--- config.mk ---
export PLATFORM = ihp-sg13g2
export DESIGN_NAME = regfile_write_arbiter
export DESIGN_NICKNAME = d
export VERILOG_FILES = /design/src/rtl/regfile_write_arbiter.sv
export SDC_FILE = /design/constraint.sdc
export NUM_CORES = 1
export LEC_CHECK = 0
export ABC_CLOCK_PERIOD_IN_PS = 2250
export BUFFER_PORTS_ARGS = -buffer_cell sg13g2_buf_2
export CAP_MARGIN = 20
export CORE_UTILIZATION = 50
export DETAILED_ROUTE_END_ITERATION = 8
export HOLD_SLACK_MARGIN = 0.05
export PLACE_DENSITY = 0.82
export SLEW_MARGIN = 20
export SYNTH_ARGS = -nofsm -noshare
export SYNTH_HDL_FRONTEND = slang
export SYNTH_SLANG_ARGS = --single-unit
--- constraint.sdc ---
create_clock -name Clock -period 2.25 [get_ports Clock]
set_input_delay 0.1125 -clock Clock [delete_from_list [all_inputs] [get_ports Clock]]
set_output_delay 0.1125 -clock Clock [all_outputs]
set_load 0.01 [all_outputs]
--- src/rtl/regfile_write_arbiter.sv ---
// regfile_write_arbiter
//   Sequencer and arbiter for a register file write port whose storage has no
//   reset. After reset it sweeps every register to INIT_VALUE. After the sweep
//   it shares the write port between requester A (ALU writeback) and requester
//   B (load writeback) using round-robin valid/ready handshakes.
//
// Ports
//   Clock, Reset          : clock; synchronous active-high reset
//   AValid/ARD/AData      : requester A write request (held until AReady)
//   AReady                : A granted this cycle (combinational)
//   BValid/BRD/BData      : requester B write request (held until BReady)
//   BReady                : B granted this cycle (combinational)
//   RegWrite/RD/WriteData : registered register file write port
//   InitDone              : registered, high once the init sweep has finished
module regfile_write_arbiter #(
   parameter int                    DATA_WIDTH = 16,
   parameter int                    ADDR_WIDTH = 2,
   parameter logic [DATA_WIDTH-1:0] INIT_VALUE = '0
) (
   input  logic                  Clock,
   input  logic                  Reset,
   input  logic                  AValid,
   input  logic [ADDR_WIDTH-1:0] ARD,
   input  logic [DATA_WIDTH-1:0] AData,
   output logic                  AReady,
   input  logic                  BValid,
   input  logic [ADDR_WIDTH-1:0] BRD,
   input  logic [DATA_WIDTH-1:0] BData,
   output logic                  BReady,
   output logic                  RegWrite,
   output logic [ADDR_WIDTH-1:0] RD,
   output logic [DATA_WIDTH-1:0] WriteData,
   output logic                  InitDone
);

   typedef enum logic {
      INIT,
      RUN
   } state_t;

   state_t                state;
   logic [ADDR_WIDTH-1:0] cnt;
   logic                  prio;   // 0: A favoured on contention, 1: B favoured

   // Grants depend only on the current state and the valids, so a requester
   // sees its ready in the same cycle it raises valid.
   always_comb begin
      AReady = 1'b0;
      BReady = 1'b0;
      if (state == RUN) begin
         AReady = AValid & (~BValid | ~prio);
         BReady = BValid & (~AValid |  prio);
      end
   end

   always_ff @(posedge Clock) begin
      if (Reset) begin
         state     <= INIT;
         cnt       <= '0;
         prio      <= 1'b0;
         RegWrite  <= 1'b0;
         RD        <= '0;
         WriteData <= '0;
         InitDone  <= 1'b0;
      end else begin
         case (state)
            INIT: begin
               RegWrite  <= 1'b1;
               RD        <= cnt;
               WriteData <= INIT_VALUE;
               cnt       <= cnt + 1'b1;   // wraps to 0 after the last register
               if (cnt == '1) begin
                  state    <= RUN;
                  InitDone <= 1'b1;
               end
            end
            RUN: begin
               if (AReady) begin
                  RegWrite  <= 1'b1;
                  RD        <= ARD;
                  WriteData <= AData;
                  prio      <= 1'b1;
               end else if (BReady) begin
                  RegWrite  <= 1'b1;
                  RD        <= BRD;
                  WriteData <= BData;
                  prio      <= 1'b0;
               end else begin
                  // Idle: RD and WriteData hold their last values.
                  RegWrite <= 1'b0;
               end
            end
            default: state <= INIT;
         endcase
      end
   end

endmodule

==> metrics, run 1 <==
combinational cell fraction of total power=12.6%; die outline width=106 um; overflow left after global routing=0; Pwr per Cell Area=282 nW/um^2; Max stage delay cell, worst path=sg13g2_dfrbpq_1; outcome=finished clean; worst setup path class=reg -> out; Post-CTS Resized=0; top sig layer=Metal4; area of the mapped netlist=2550 um^2; CTS tree=built; relative area change from synthesis to final layout=24.9%; post-layout instance area=3180 um^2; setup_tns=0 ps; Core ar.=4830 um^2; fill cell instance count of the final layout=282; number of remaining DRC errors=0; highest ir drop seen on vdd=1730 uV; amount of wire on Metal4 after detailed routing=186 um; layout cell share with drive strength beyond 1=32.5%; clock transition at the registers of the reported paths=40 ps; cells taking the most area after synthesis=sg13g2_dfrbpq_1 46%, sg13g2_nor3_1 14%, sg13g2_nor4_2 6.8%; Gate Count Post-Synth=147; pins over their fanout limit=0; number of port buffers=61; Main synth FF type=sg13g2_dfrbpq_1; nets@finish=279; ant diodes=0; post-placement worst setup slack=1200 ps; switching power share of the total=17.6%; effective utilization at floorplan=52.7%; number of distinct library cells after synthesis=26; Metal2 WL=3430 um; final hold violation count=0; number of buffers added by the clock tree synthesis step=5; worst setup slack after layout=1230 ps; half-perimeter wire length after placement=4630 um; average size of a mapped cell=17.3 um^2; number of well-tap cells placed=0; root cell of the clock tree=sg13g2_buf_4; most common cell after layout, fill and taps aside=sg13g2_buf_2; DR WL Metal3=2020 um; Iteration-0 DRC Markers=90; clock group share of total power=18.9%; number of vias after detailed routing=1288; RSZ-0062 raised after global routing=false; count of TritonRoute iterations in the first routing pass=4; average routed wire per standard cell=23.8 um; path type of the worst min-delay path=in -> reg; element type at the critical path end=primary output; number of max-capacitance violations reported=0; core occupancy in the finished layout=65.8%; wire length of the first global-routing pass=8580 um; total power of the final layout=898 uW; largest area contributor in the netlist=sg13g2_dfrbpq_1; top fanout value on the critical path=8; via count of the first global-routing pass=1278; clock tree sinks=24; number of nets with antenna violations after routing=0; required time reported for the critical path endpoint=2140 ps; global routing usage summed across all routing layers=7.22%; Total Routed Length=5630 um; switching power summed over all nets=158 uW; Largest stage delay, worst path=200 ps; die area=11300 um^2; Slew Viols, Final=0; Achievable Freq=0.981 GHz; final worst path period need=1020 ps; Synth Warn #=1; sequential power share=68.5%; crit path cell chain=nor2b_2 > buf_1 > nor2_1 > buf_2; detailed-route vias per instance=5.43; signal arrival time at the worst endpoint=910 ps; area fraction of the dominant cell type after synthesis=46.2%; cell class contributing the biggest share of worst-path delay=buffers and inverters; CTS Hold Buffers Added=0; setup violation total in the final timing report=0; postcts setup bufs=0; startpoint kind of the worst setup timing path=flop; antenna violations before repair=0; total number of placement rows=18; Internal=740 uW; leading cell types in the layout, fill and taps excluded=61 x sg13g2_buf_2, 38 x sg13g2_nor3_1, 24 x sg13g2_dfrbpq_1, 24 x sg13g2_tiehi, 14 x sg13g2_buf_1; FF+latch count, synth=24; CTS H-Tree Depth=2; placed cell area=3110 um^2; die outline height=106 um; I/O pin cnt=62; WP buf/inv=2; P_leak=0.113 uW; setup skew after layout=2.41 ps; slew at the pin with the worst max-slew slack=211 ps; clock latency reported for the late side of the worst-skew pair=190 ps; weighted congestion at the end of routability-driven global placement=0.480; final period utilization=45.3%; worst-case clock buffer depth=2; largest net degree at the start of global routing=9; sequential-to-total area share from yosys stat=46.2%; Max-slew headroom=91.6%
-- power by group through the flow --
stage | Clock [uW] | Combinational [uW] | Sequential (uW)
CTS | 175 | 113 | 615
global route | 191 | 127 | 616
finish | 170 | 113 | 615
global placement | 0 | 111 | 622
floorplan | 0 | 76.6 | 623
detailed placement | 0 | 112 | 622
-- through the flow --
stage,hold WS (ps),instances
finish,88.7,237
global route,84.8,237
CTS,82.1,237
detailed placement,278,232
global placement,280,232
floorplan,222,170
-- Yosys cell counts (2+ instances only) --
cell / instances
sg13g2_nor2b_1: 5
sg13g2_a22oi_1: 2
sg13g2_o21ai_1: 11
sg13g2_nand2b_1: 7
sg13g2_nor3_1: 38
sg13g2_dfrbpq_1: 24
sg13g2_inv_1: 8
sg13g2_a221oi_1: 5
sg13g2_nand2_1: 2
sg13g2_buf_4: 4
sg13g2_nor2_1: 9
sg13g2_nor4_1: 5
sg13g2_a21oi_1: 2
sg13g2_buf_8: 6
sg13g2_nor4_2: 8
-- kinds of logic (layout without fill, tap and decap cells) --
| family | Yosys count | in the layout | share of synthesized area [%] |
|---|---|---|---|
| simple gates | 78 | 78 | 31.9 |
| flops | 24 | 24 | 46.2 |
| buf+inv | 22 | 89 | 12.3 |
| compound gates | 21 | 21 | 8.84 |
| other cells | 1 | 24 | 0.285 |
| xor+xnor | 1 | 1 | 0.570 |
-- state kept, by name, indices dropped and copies added (netlist names) --
register / flops
RegWrite: 1
InitDone: 1
prio: 1
WriteData: 16
cnt: 2
RD: 2
state: 1
-- layer usage --
metal / vias to the layer above / global-route usage, %
Metal1: 704 / -
Metal2: 553 / 21.1
Metal3: 31 / 9.07
Metal5: - / 0
Metal4: 0 / 0.261
-- path summary, 6_finish.rpt --
check | from | end | depth (start not counted) | slack [ps]
worst min-delay path | Reset | prio | 2 | 90
worst max register to register | state | RD[0] | 4 | 1290
worst min register to register | InitDone | InitDone | 2 | 290
worst max-delay path | prio | BReady | 4 | 1230
-- cell type report --
| type | count | area, um^2 | share of cell area (%) |
|---|---|---|---|
| Sequential cell | 24 | 1180 | 37.0 |
| Multi-Input combinational cell | 100 | 1050 | 33.0 |
| Timing Repair Buffer | 75 | 655 | 20.6 |
| Tie cell | 24 | 174 | 5.48 |
| Clock buffer | 5 | 72.6 | 2.28 |
| Inverter | 9 | 50.8 | 1.60 |
Power figures use the tool's default switching activity.
==> run 2, diff against run 1 <==
Settings changed: ABC_CLOCK_PERIOD_IN_PS 2250 to 1000.
Clock period 2.25 ns to 1 ns, I/O delays scaled along.
==> run 2 against run 1 <==
  * Register-to-register slack lost 1200 ps
  * Hold slack gained 3.3 ps
  * Worst setup slack lost 1100 ps
  * Combinational power grew 140%
  * Non-clock buffer count grew 10
  * Total power grew 130%
  * Core utilization grew 3.1 points
  * Die area is the same
  * First-iteration DRC count shrank 32%
  * Clock-buffer cell count is the same
  * Critical path depth is the same
==> metrics, run 2 (synthesis results as in run 1) <==
CTS tree=built (unchanged); FF-to-FF setup slack=100 ps (was 1290 ps); outcome=finished clean (unchanged); setup_tns=0 ps (unchanged); highest ir drop seen on vdd=3710 uV (was 1730 uV); die area=11300 um^2 (unchanged); P_leak=0.112 uW (was 0.113 uW); switching power share of the total=17.6% (about the same); Total Routed Length=5680 um (was 5630 um); worst r2r src=state (unchanged); root cell of the clock tree=sg13g2_buf_4 (unchanged); total number of placement rows=18 (unchanged); number of buffers added by the clock tree synthesis step=5 (unchanged); pins over their fanout limit=0 (unchanged); Iteration-0 DRC Markers=61 (was 90); worst setup path class=reg -> out (unchanged); number of remaining DRC errors=0 (unchanged); most common cell after layout, fill and taps aside=sg13g2_buf_2 (unchanged); total power of the final layout=2040 uW (was 898 uW); final period utilization=91.0%; required time reported for the critical path endpoint=950 ps (was 2140 ps); final hold violation count=0 (unchanged); Achievable Freq=1.10 GHz; crit path cell chain=buf_1 > nand2_1 > and3_1 > buf_2 (was nor2b_2 > buf_1 > nor2_1 > buf_2); Metal2 WL=3620 um (was 3430 um); register with the highest flop count=WriteData (unchanged); die outline width=106 um (unchanged); Slew Viols, Final=0 (unchanged); startpoint of the tightest hold check path=AData[6] (was Reset); path type of the worst min-delay path=in -> reg (unchanged); Internal=1680 uW (was 740 uW); weighted congestion at the end of routability-driven global placement=0.478 (was 0.480); detailed-route vias per instance=5.34 (was 5.43); clock transition at the registers of the reported paths=40 ps (about the same); final non-filler cell total=247 (was 237); number of max-capacitance violations reported=0 (unchanged); setup violation total in the final timing report=0 (unchanged); number of well-tap cells placed=0 (unchanged); Core ar.=4830 um^2 (unchanged); overflow left after global routing=0 (unchanged); Max-slew headroom=91.7% (was 91.6%); worst setup path startpoint=prio (unchanged); I/O pin cnt=62 (unchanged); antenna violations before repair=0 (unchanged); largest net degree at the start of global routing=9 (unchanged); count of TritonRoute iterations in the first routing pass=4 (unchanged); Max stage delay cell, worst path=sg13g2_dfrbpq_1 (unchanged); Storage cell area=1180 um^2 (unchanged); slew at the pin with the worst max-slew slack=209 ps (was 211 ps); element type at the critical path end=primary output (unchanged); number of nets with antenna violations after routing=0 (unchanged); DR WL Metal3=1970 um (was 2020 um); placed cell area=3150 um^2 (was 3110 um^2); CTS H-Tree Depth=2 (unchanged); biggest regs=WriteData: 16 flops, RD: 2 flops, cnt: 2 flops (unchanged); startpoint kind of the worst setup timing path=flop (unchanged); leading cell types in the layout, fill and taps excluded=63 x sg13g2_buf_2, 38 x sg13g2_nor3_1, 24 x sg13g2_dfrbpq_1, 24 x sg13g2_tiehi, 15 x sg13g2_buf_1 (was 61 x sg13g2_buf_2, 38 x sg13g2_nor3_1, 24 x sg13g2_dfrbpq_1, 24 x sg13g2_tiehi, 14 x sg13g2_buf_1); final worst path period need=910 ps; signal arrival time at the worst endpoint=860 ps (was 910 ps); RSZ-0062 raised after global routing=false (unchanged); layout cell share with drive strength beyond 1=32.8% (was 32.5%); amount of wire on Metal4 after detailed routing=93 um (was 186 um); Largest stage delay, worst path=220 ps (was 200 ps); effective utilization at floorplan=52.7% (unchanged); number of port buffers=61 (unchanged); placed cell count=236 (was 232); global routing usage summed across all routing layers=7.33% (was 7.22%); sequential power share=67.8% (was 68.5%); die outline height=106 um (unchanged); post-layout instance area=3330 um^2 (was 3180 um^2); relative area change from synthesis to final layout=30.8% (was 24.9%); via count of the first global-routing pass=1330 (was 1278); clock latency reported for the late side of the worst-skew pair=190 ps (about the same); Pwr per Cell Area=614 nW/um^2 (was 282 nW/um^2); switching power summed over all nets=360 uW (was 158 uW); flip-flop count of the largest register, all copies and words added=16 (unchanged); ant diodes=0 (unchanged); clock group share of total power=18.8% (was 18.9%); number of vias after detailed routing=1320 (was 1288); setup skew after layout=2.41 ps (about the same); fill cell instance count of the final layout=248 (was 282); combinational cell fraction of total power=13.4% (was 12.6%); worst-case clock buffer depth=2 (unchanged); top fanout value on the critical path=7 (was 8); wire length of the first global-routing pass=8870 um (was 8580 um); half-perimeter wire length after placement=4610 um (was 4630 um); average routed wire per standard cell=23.0 um (was 23.8 um); area of the multi-input gates=1050 um^2 (about the same); clock tree sinks=24 (unchanged); nets@finish=289 (was 279)
==> run 2: changes by cell type in the layout (fill, tap and decap cells not counted) <==
cell,change
sg13g2_nor2b_2,+1
sg13g2_buf_1,+1
sg13g2_buf_8,+1
sg13g2_dlygate4sd3_1,+6
sg13g2_buf_2,+2
sg13g2_nor2b_1,-1
==> run 2: path summary, 6_finish.rpt <==
kind                                     end  cells after the start
worst min register to register      InitDone                      2
worst max-delay path                  AReady                      4
worst max register to register  WriteData[3]                      4
worst min-delay path            WriteData[6]                      3
==> run 2: power by group through the flow <==
stage	registers (uW)	logic (uW)	clock network, uW
detailed placement	1400	257	0
CTS	1380	271	398
finish	1380	274	384
global placement	1400	254	0
floorplan	1400	172	0
global route	1390	304	430
==> run 2: final cells by class <==
type	instances	area share, %
inverter	9	1.53
sequential	24	35.3
clock buffer	5	2.18
tie	24	5.23
timing repair buffer	85	24.1
multi-input combinational	100	31.7
==> run 2: per-layer routing <==
| layer | share of wire, % | GRT usage [%] | vias up |
|---|---|---|---|
| Metal1 | - | - | 719 |
| Metal2 | 64 | 21.4 | 582 |
| Metal3 | 35 | 9.43 | 19 |
| Metal4 | 1.6 | 0 | 0 |
| Metal5 | 0 | 0 | - |
==> run 2: critical path: cells and delay by family (launching register included) <==
kind	cells	cell delay [ps]
flip-flops	1	220
buffers and inverters	2	250
AND/OR/NAND/NOR	2	190
==> run 2: metrics by stage <==
stage	hold slack (ps)	utilization, %	setup WS (ps)
final	92.0	68.9	90.0
after global routing	92.1	68.9	18.3
after CTS	83.1	68.8	64.3
after detailed placement	217	65.2	120
after global placement	210	65.2	173
after floorplan	159	-	227
==> run 2: repair_timing <==
action	CTS	global route
resized for setup	0	2
endpoints found under the setup margin	0	6
setup buffers	0	0
hold endpoints to repair	9	0
hold buffers	6	0
==> run 3, diff against run 2 <==
Settings changed: CORE_UTILIZATION 50 to 45, HOLD_SLACK_MARGIN 0.05 to 0.1, PLACE_DENSITY 0.82 to 0.74.
==> run 3 against run 2 <==
  * Clock skew about the same
  * Combinational power rose by 1%
  * Core utilization fell by 6.5 points
  * Hold slack improved by 14 ps
  * Fmax down 6.1%
  * Register-to-register slack gained 20 ps
  * Via count grew 1.1%
  * Sequential power is essentially flat
  * Critical path depth is 1 higher
  * Flip-flop and latch count unchanged
  * Worst setup slack worse by 59 ps
  * Cell count grew 0.81%
==> metrics, run 3 (synthesis results as in run 1) <==
clock tree sinks=24 (unchanged); number of remaining DRC errors=0 (unchanged); largest net degree at the start of global routing=9 (unchanged); setup violation total in the final timing report=0 (unchanged); RSZ-0062 raised after global routing=false (unchanged); Post-CTS Resized=0 (unchanged); clock latency reported for the late side of the worst-skew pair=190 ps (about the same); average routed wire per standard cell=22.9 um (was 23.0 um); root cell of the clock tree=sg13g2_buf_4 (unchanged); biggest regs=WriteData: 16 flops, RD: 2 flops, cnt: 2 flops (unchanged); relative area change from synthesis to final layout=31.8% (was 30.8%); number of max-capacitance violations reported=0 (unchanged); flip-flop count of the largest register, all copies and words added=16 (unchanged); WP buf/inv=3 (was 2); detailed-route vias per instance=5.36 (was 5.34); cell class contributing the biggest share of worst-path delay=buffers and inverters (unchanged); number of nets with antenna violations after routing=0 (unchanged); die outline width=110 um (was 106 um); worst setup slack after layout=31.3 ps (was 90.0 ps); element type at the critical path end=flop (was primary output); effective utilization at floorplan=47.3% (was 52.7%); final non-filler cell total=249 (was 247); number of well-tap cells placed=0 (unchanged); overflow left after global routing=0 (unchanged); most common cell after layout, fill and taps aside=sg13g2_buf_2 (unchanged); wire length of the first global-routing pass=8860 um (was 8870 um); die area=12100 um^2 (was 11300 um^2); Largest stage delay, worst path=360 ps (was 220 ps); setup skew after layout=2.37 ps (was 2.41 ps); Total Routed Length=5690 um (was 5680 um); CTS tree=built (unchanged); via count of the first global-routing pass=1415 (was 1330); I/O pin cnt=62 (unchanged); P_leak=0.141 uW (was 0.112 uW); Max stage delay cell, worst path=sg13g2_dlygate4sd3_1 (was sg13g2_dfrbpq_1); final hold violation count=0 (unchanged); placed cell count=235 (was 236); setup_tns=0 ps (unchanged); antenna violations before repair=0 (unchanged); total number of placement rows=19 (was 18); CTS H-Tree Depth=2 (unchanged); Slew Viols, Final=0 (unchanged); total power of the final layout=2050 uW (was 2040 uW); register with the highest flop count=WriteData (unchanged); die outline height=110 um (was 106 um); pins over their fanout limit=0 (unchanged); global routing usage summed across all routing layers=6.53% (was 7.33%); outcome=finished clean (unchanged); number of buffers added by the clock tree synthesis step=5 (unchanged); final period utilization=96.9% (was 91.0%); worst setup path class=in -> reg (was reg -> out); worst-case clock buffer depth=2 (unchanged); clock transition at the registers of the reported paths=40 ps (about the same); Achievable Freq=1.03 GHz (was 1.10 GHz); half-perimeter wire length after placement=4550 um (was 4610 um); Core ar.=5380 um^2 (was 4830 um^2); top fanout value on the critical path=7 (unchanged); final worst path period need=969 ps (was 910 ps); crit path cell chain=dlygate4sd3_1 > buf_2 > nand2b_2 > buf_4 > nor4_2 (was buf_1 > nand2_1 > and3_1 > buf_2); path type of the worst min-delay path=in -> reg (unchanged); post-placement worst setup slack=132 ps (was 120 ps); leading cell types in the layout, fill and taps excluded=61 x sg13g2_buf_2, 38 x sg13g2_nor3_1, 24 x sg13g2_dfrbpq_1, 24 x sg13g2_tiehi, 16 x sg13g2_buf_1 (was 63 x sg13g2_buf_2, 38 x sg13g2_nor3_1, 24 x sg13g2_dfrbpq_1, 24 x sg13g2_tiehi, 15 x sg13g2_buf_1); number of vias after detailed routing=1334 (was 1320); weighted congestion at the end of routability-driven global placement=0.506 (was 0.478); Iteration-0 DRC Markers=61 (unchanged); ant diodes=0 (unchanged); nets@finish=291 (was 289); Pwr per Cell Area=610 nW/um^2 (was 614 nW/um^2); count of TritonRoute iterations in the first routing pass=4 (unchanged); number of port buffers=61 (unchanged); layout cell share with drive strength beyond 1=31.3% (was 32.8%); startpoint kind of the worst setup timing path=primary input (was flop); Max-slew headroom=91.4% (was 91.7%); FF-to-FF setup slack=120 ps (was 100 ps); slew at the pin with the worst max-slew slack=215 ps (was 209 ps); required time reported for the critical path endpoint=1050 ps (was 950 ps); signal arrival time at the worst endpoint=1010 ps (was 860 ps); highest ir drop seen on vdd=7650 uV (was 3710 uV)
-- run 3: changes by cell type in the layout (fill, tap and decap cells not counted), sizes merged --
cell,previous run,this run
dlygate4sd3,6,9
buf,84,83
-- run 3: worst paths after layout --
kind / from / end / cells past startpoint
max: Reset / WriteData[11] / 5
min: AData[10] / WriteData[10] / 3
max reg2reg: state / WriteData[11] / 3
min reg2reg: InitDone / InitDone / 2
-- run 3: through the flow --
step           hold slack (ps)  cell area, um^2  util, %
2_1_floorplan              159             2710        -
3_3_place_gp               201             3140     58.3
3_5_place_dp               201             3140     58.3
4_1_cts                    101             3350     62.4
5_1_grt                    106             3350     62.4
6_report                   106             3350     62.4
-- run 3: worst register-to-register path: cells and delay by family (launching register included) --
kind	cells	stage delay [ps]
buffers and inverters	1	150
and+or+nand+nor	2	340
DFF	1	260
-- run 3: cell type report --
cell class | instances | area [um^2]
fill | 305 | 2020
inverter | 9 | 50.8
sequential | 24 | 1180
tie | 24 | 174
clock buffer | 5 | 72.6
multi-input combinational | 100 | 1050
timing repair buffer | 87 | 831
-- run 3: routing by layer --
metal	part of all wire, %	up-vias	wire length [um]	GRT usage, %
Metal5	0	-	0	0
Metal2	56	588	3160	17.0
Metal3	43	23	2440	10.0
Metal4	1.7	0	97	0
Metal1	-	723	-	-
-- run 3: power breakdown --
part | switching, uW | internal [uW]
clock | 200 | 184
combinational | 138 | 140
sequential | 22.8 | 1360
total | 361 | 1690
-- run 3: repair_timing --
| action | CTS | global route |
|---|---|---|
| hold buffers | 9 | 0 |
| setup buffers | 0 | 0 |
| endpoints found under the hold margin | 8 | 0 |
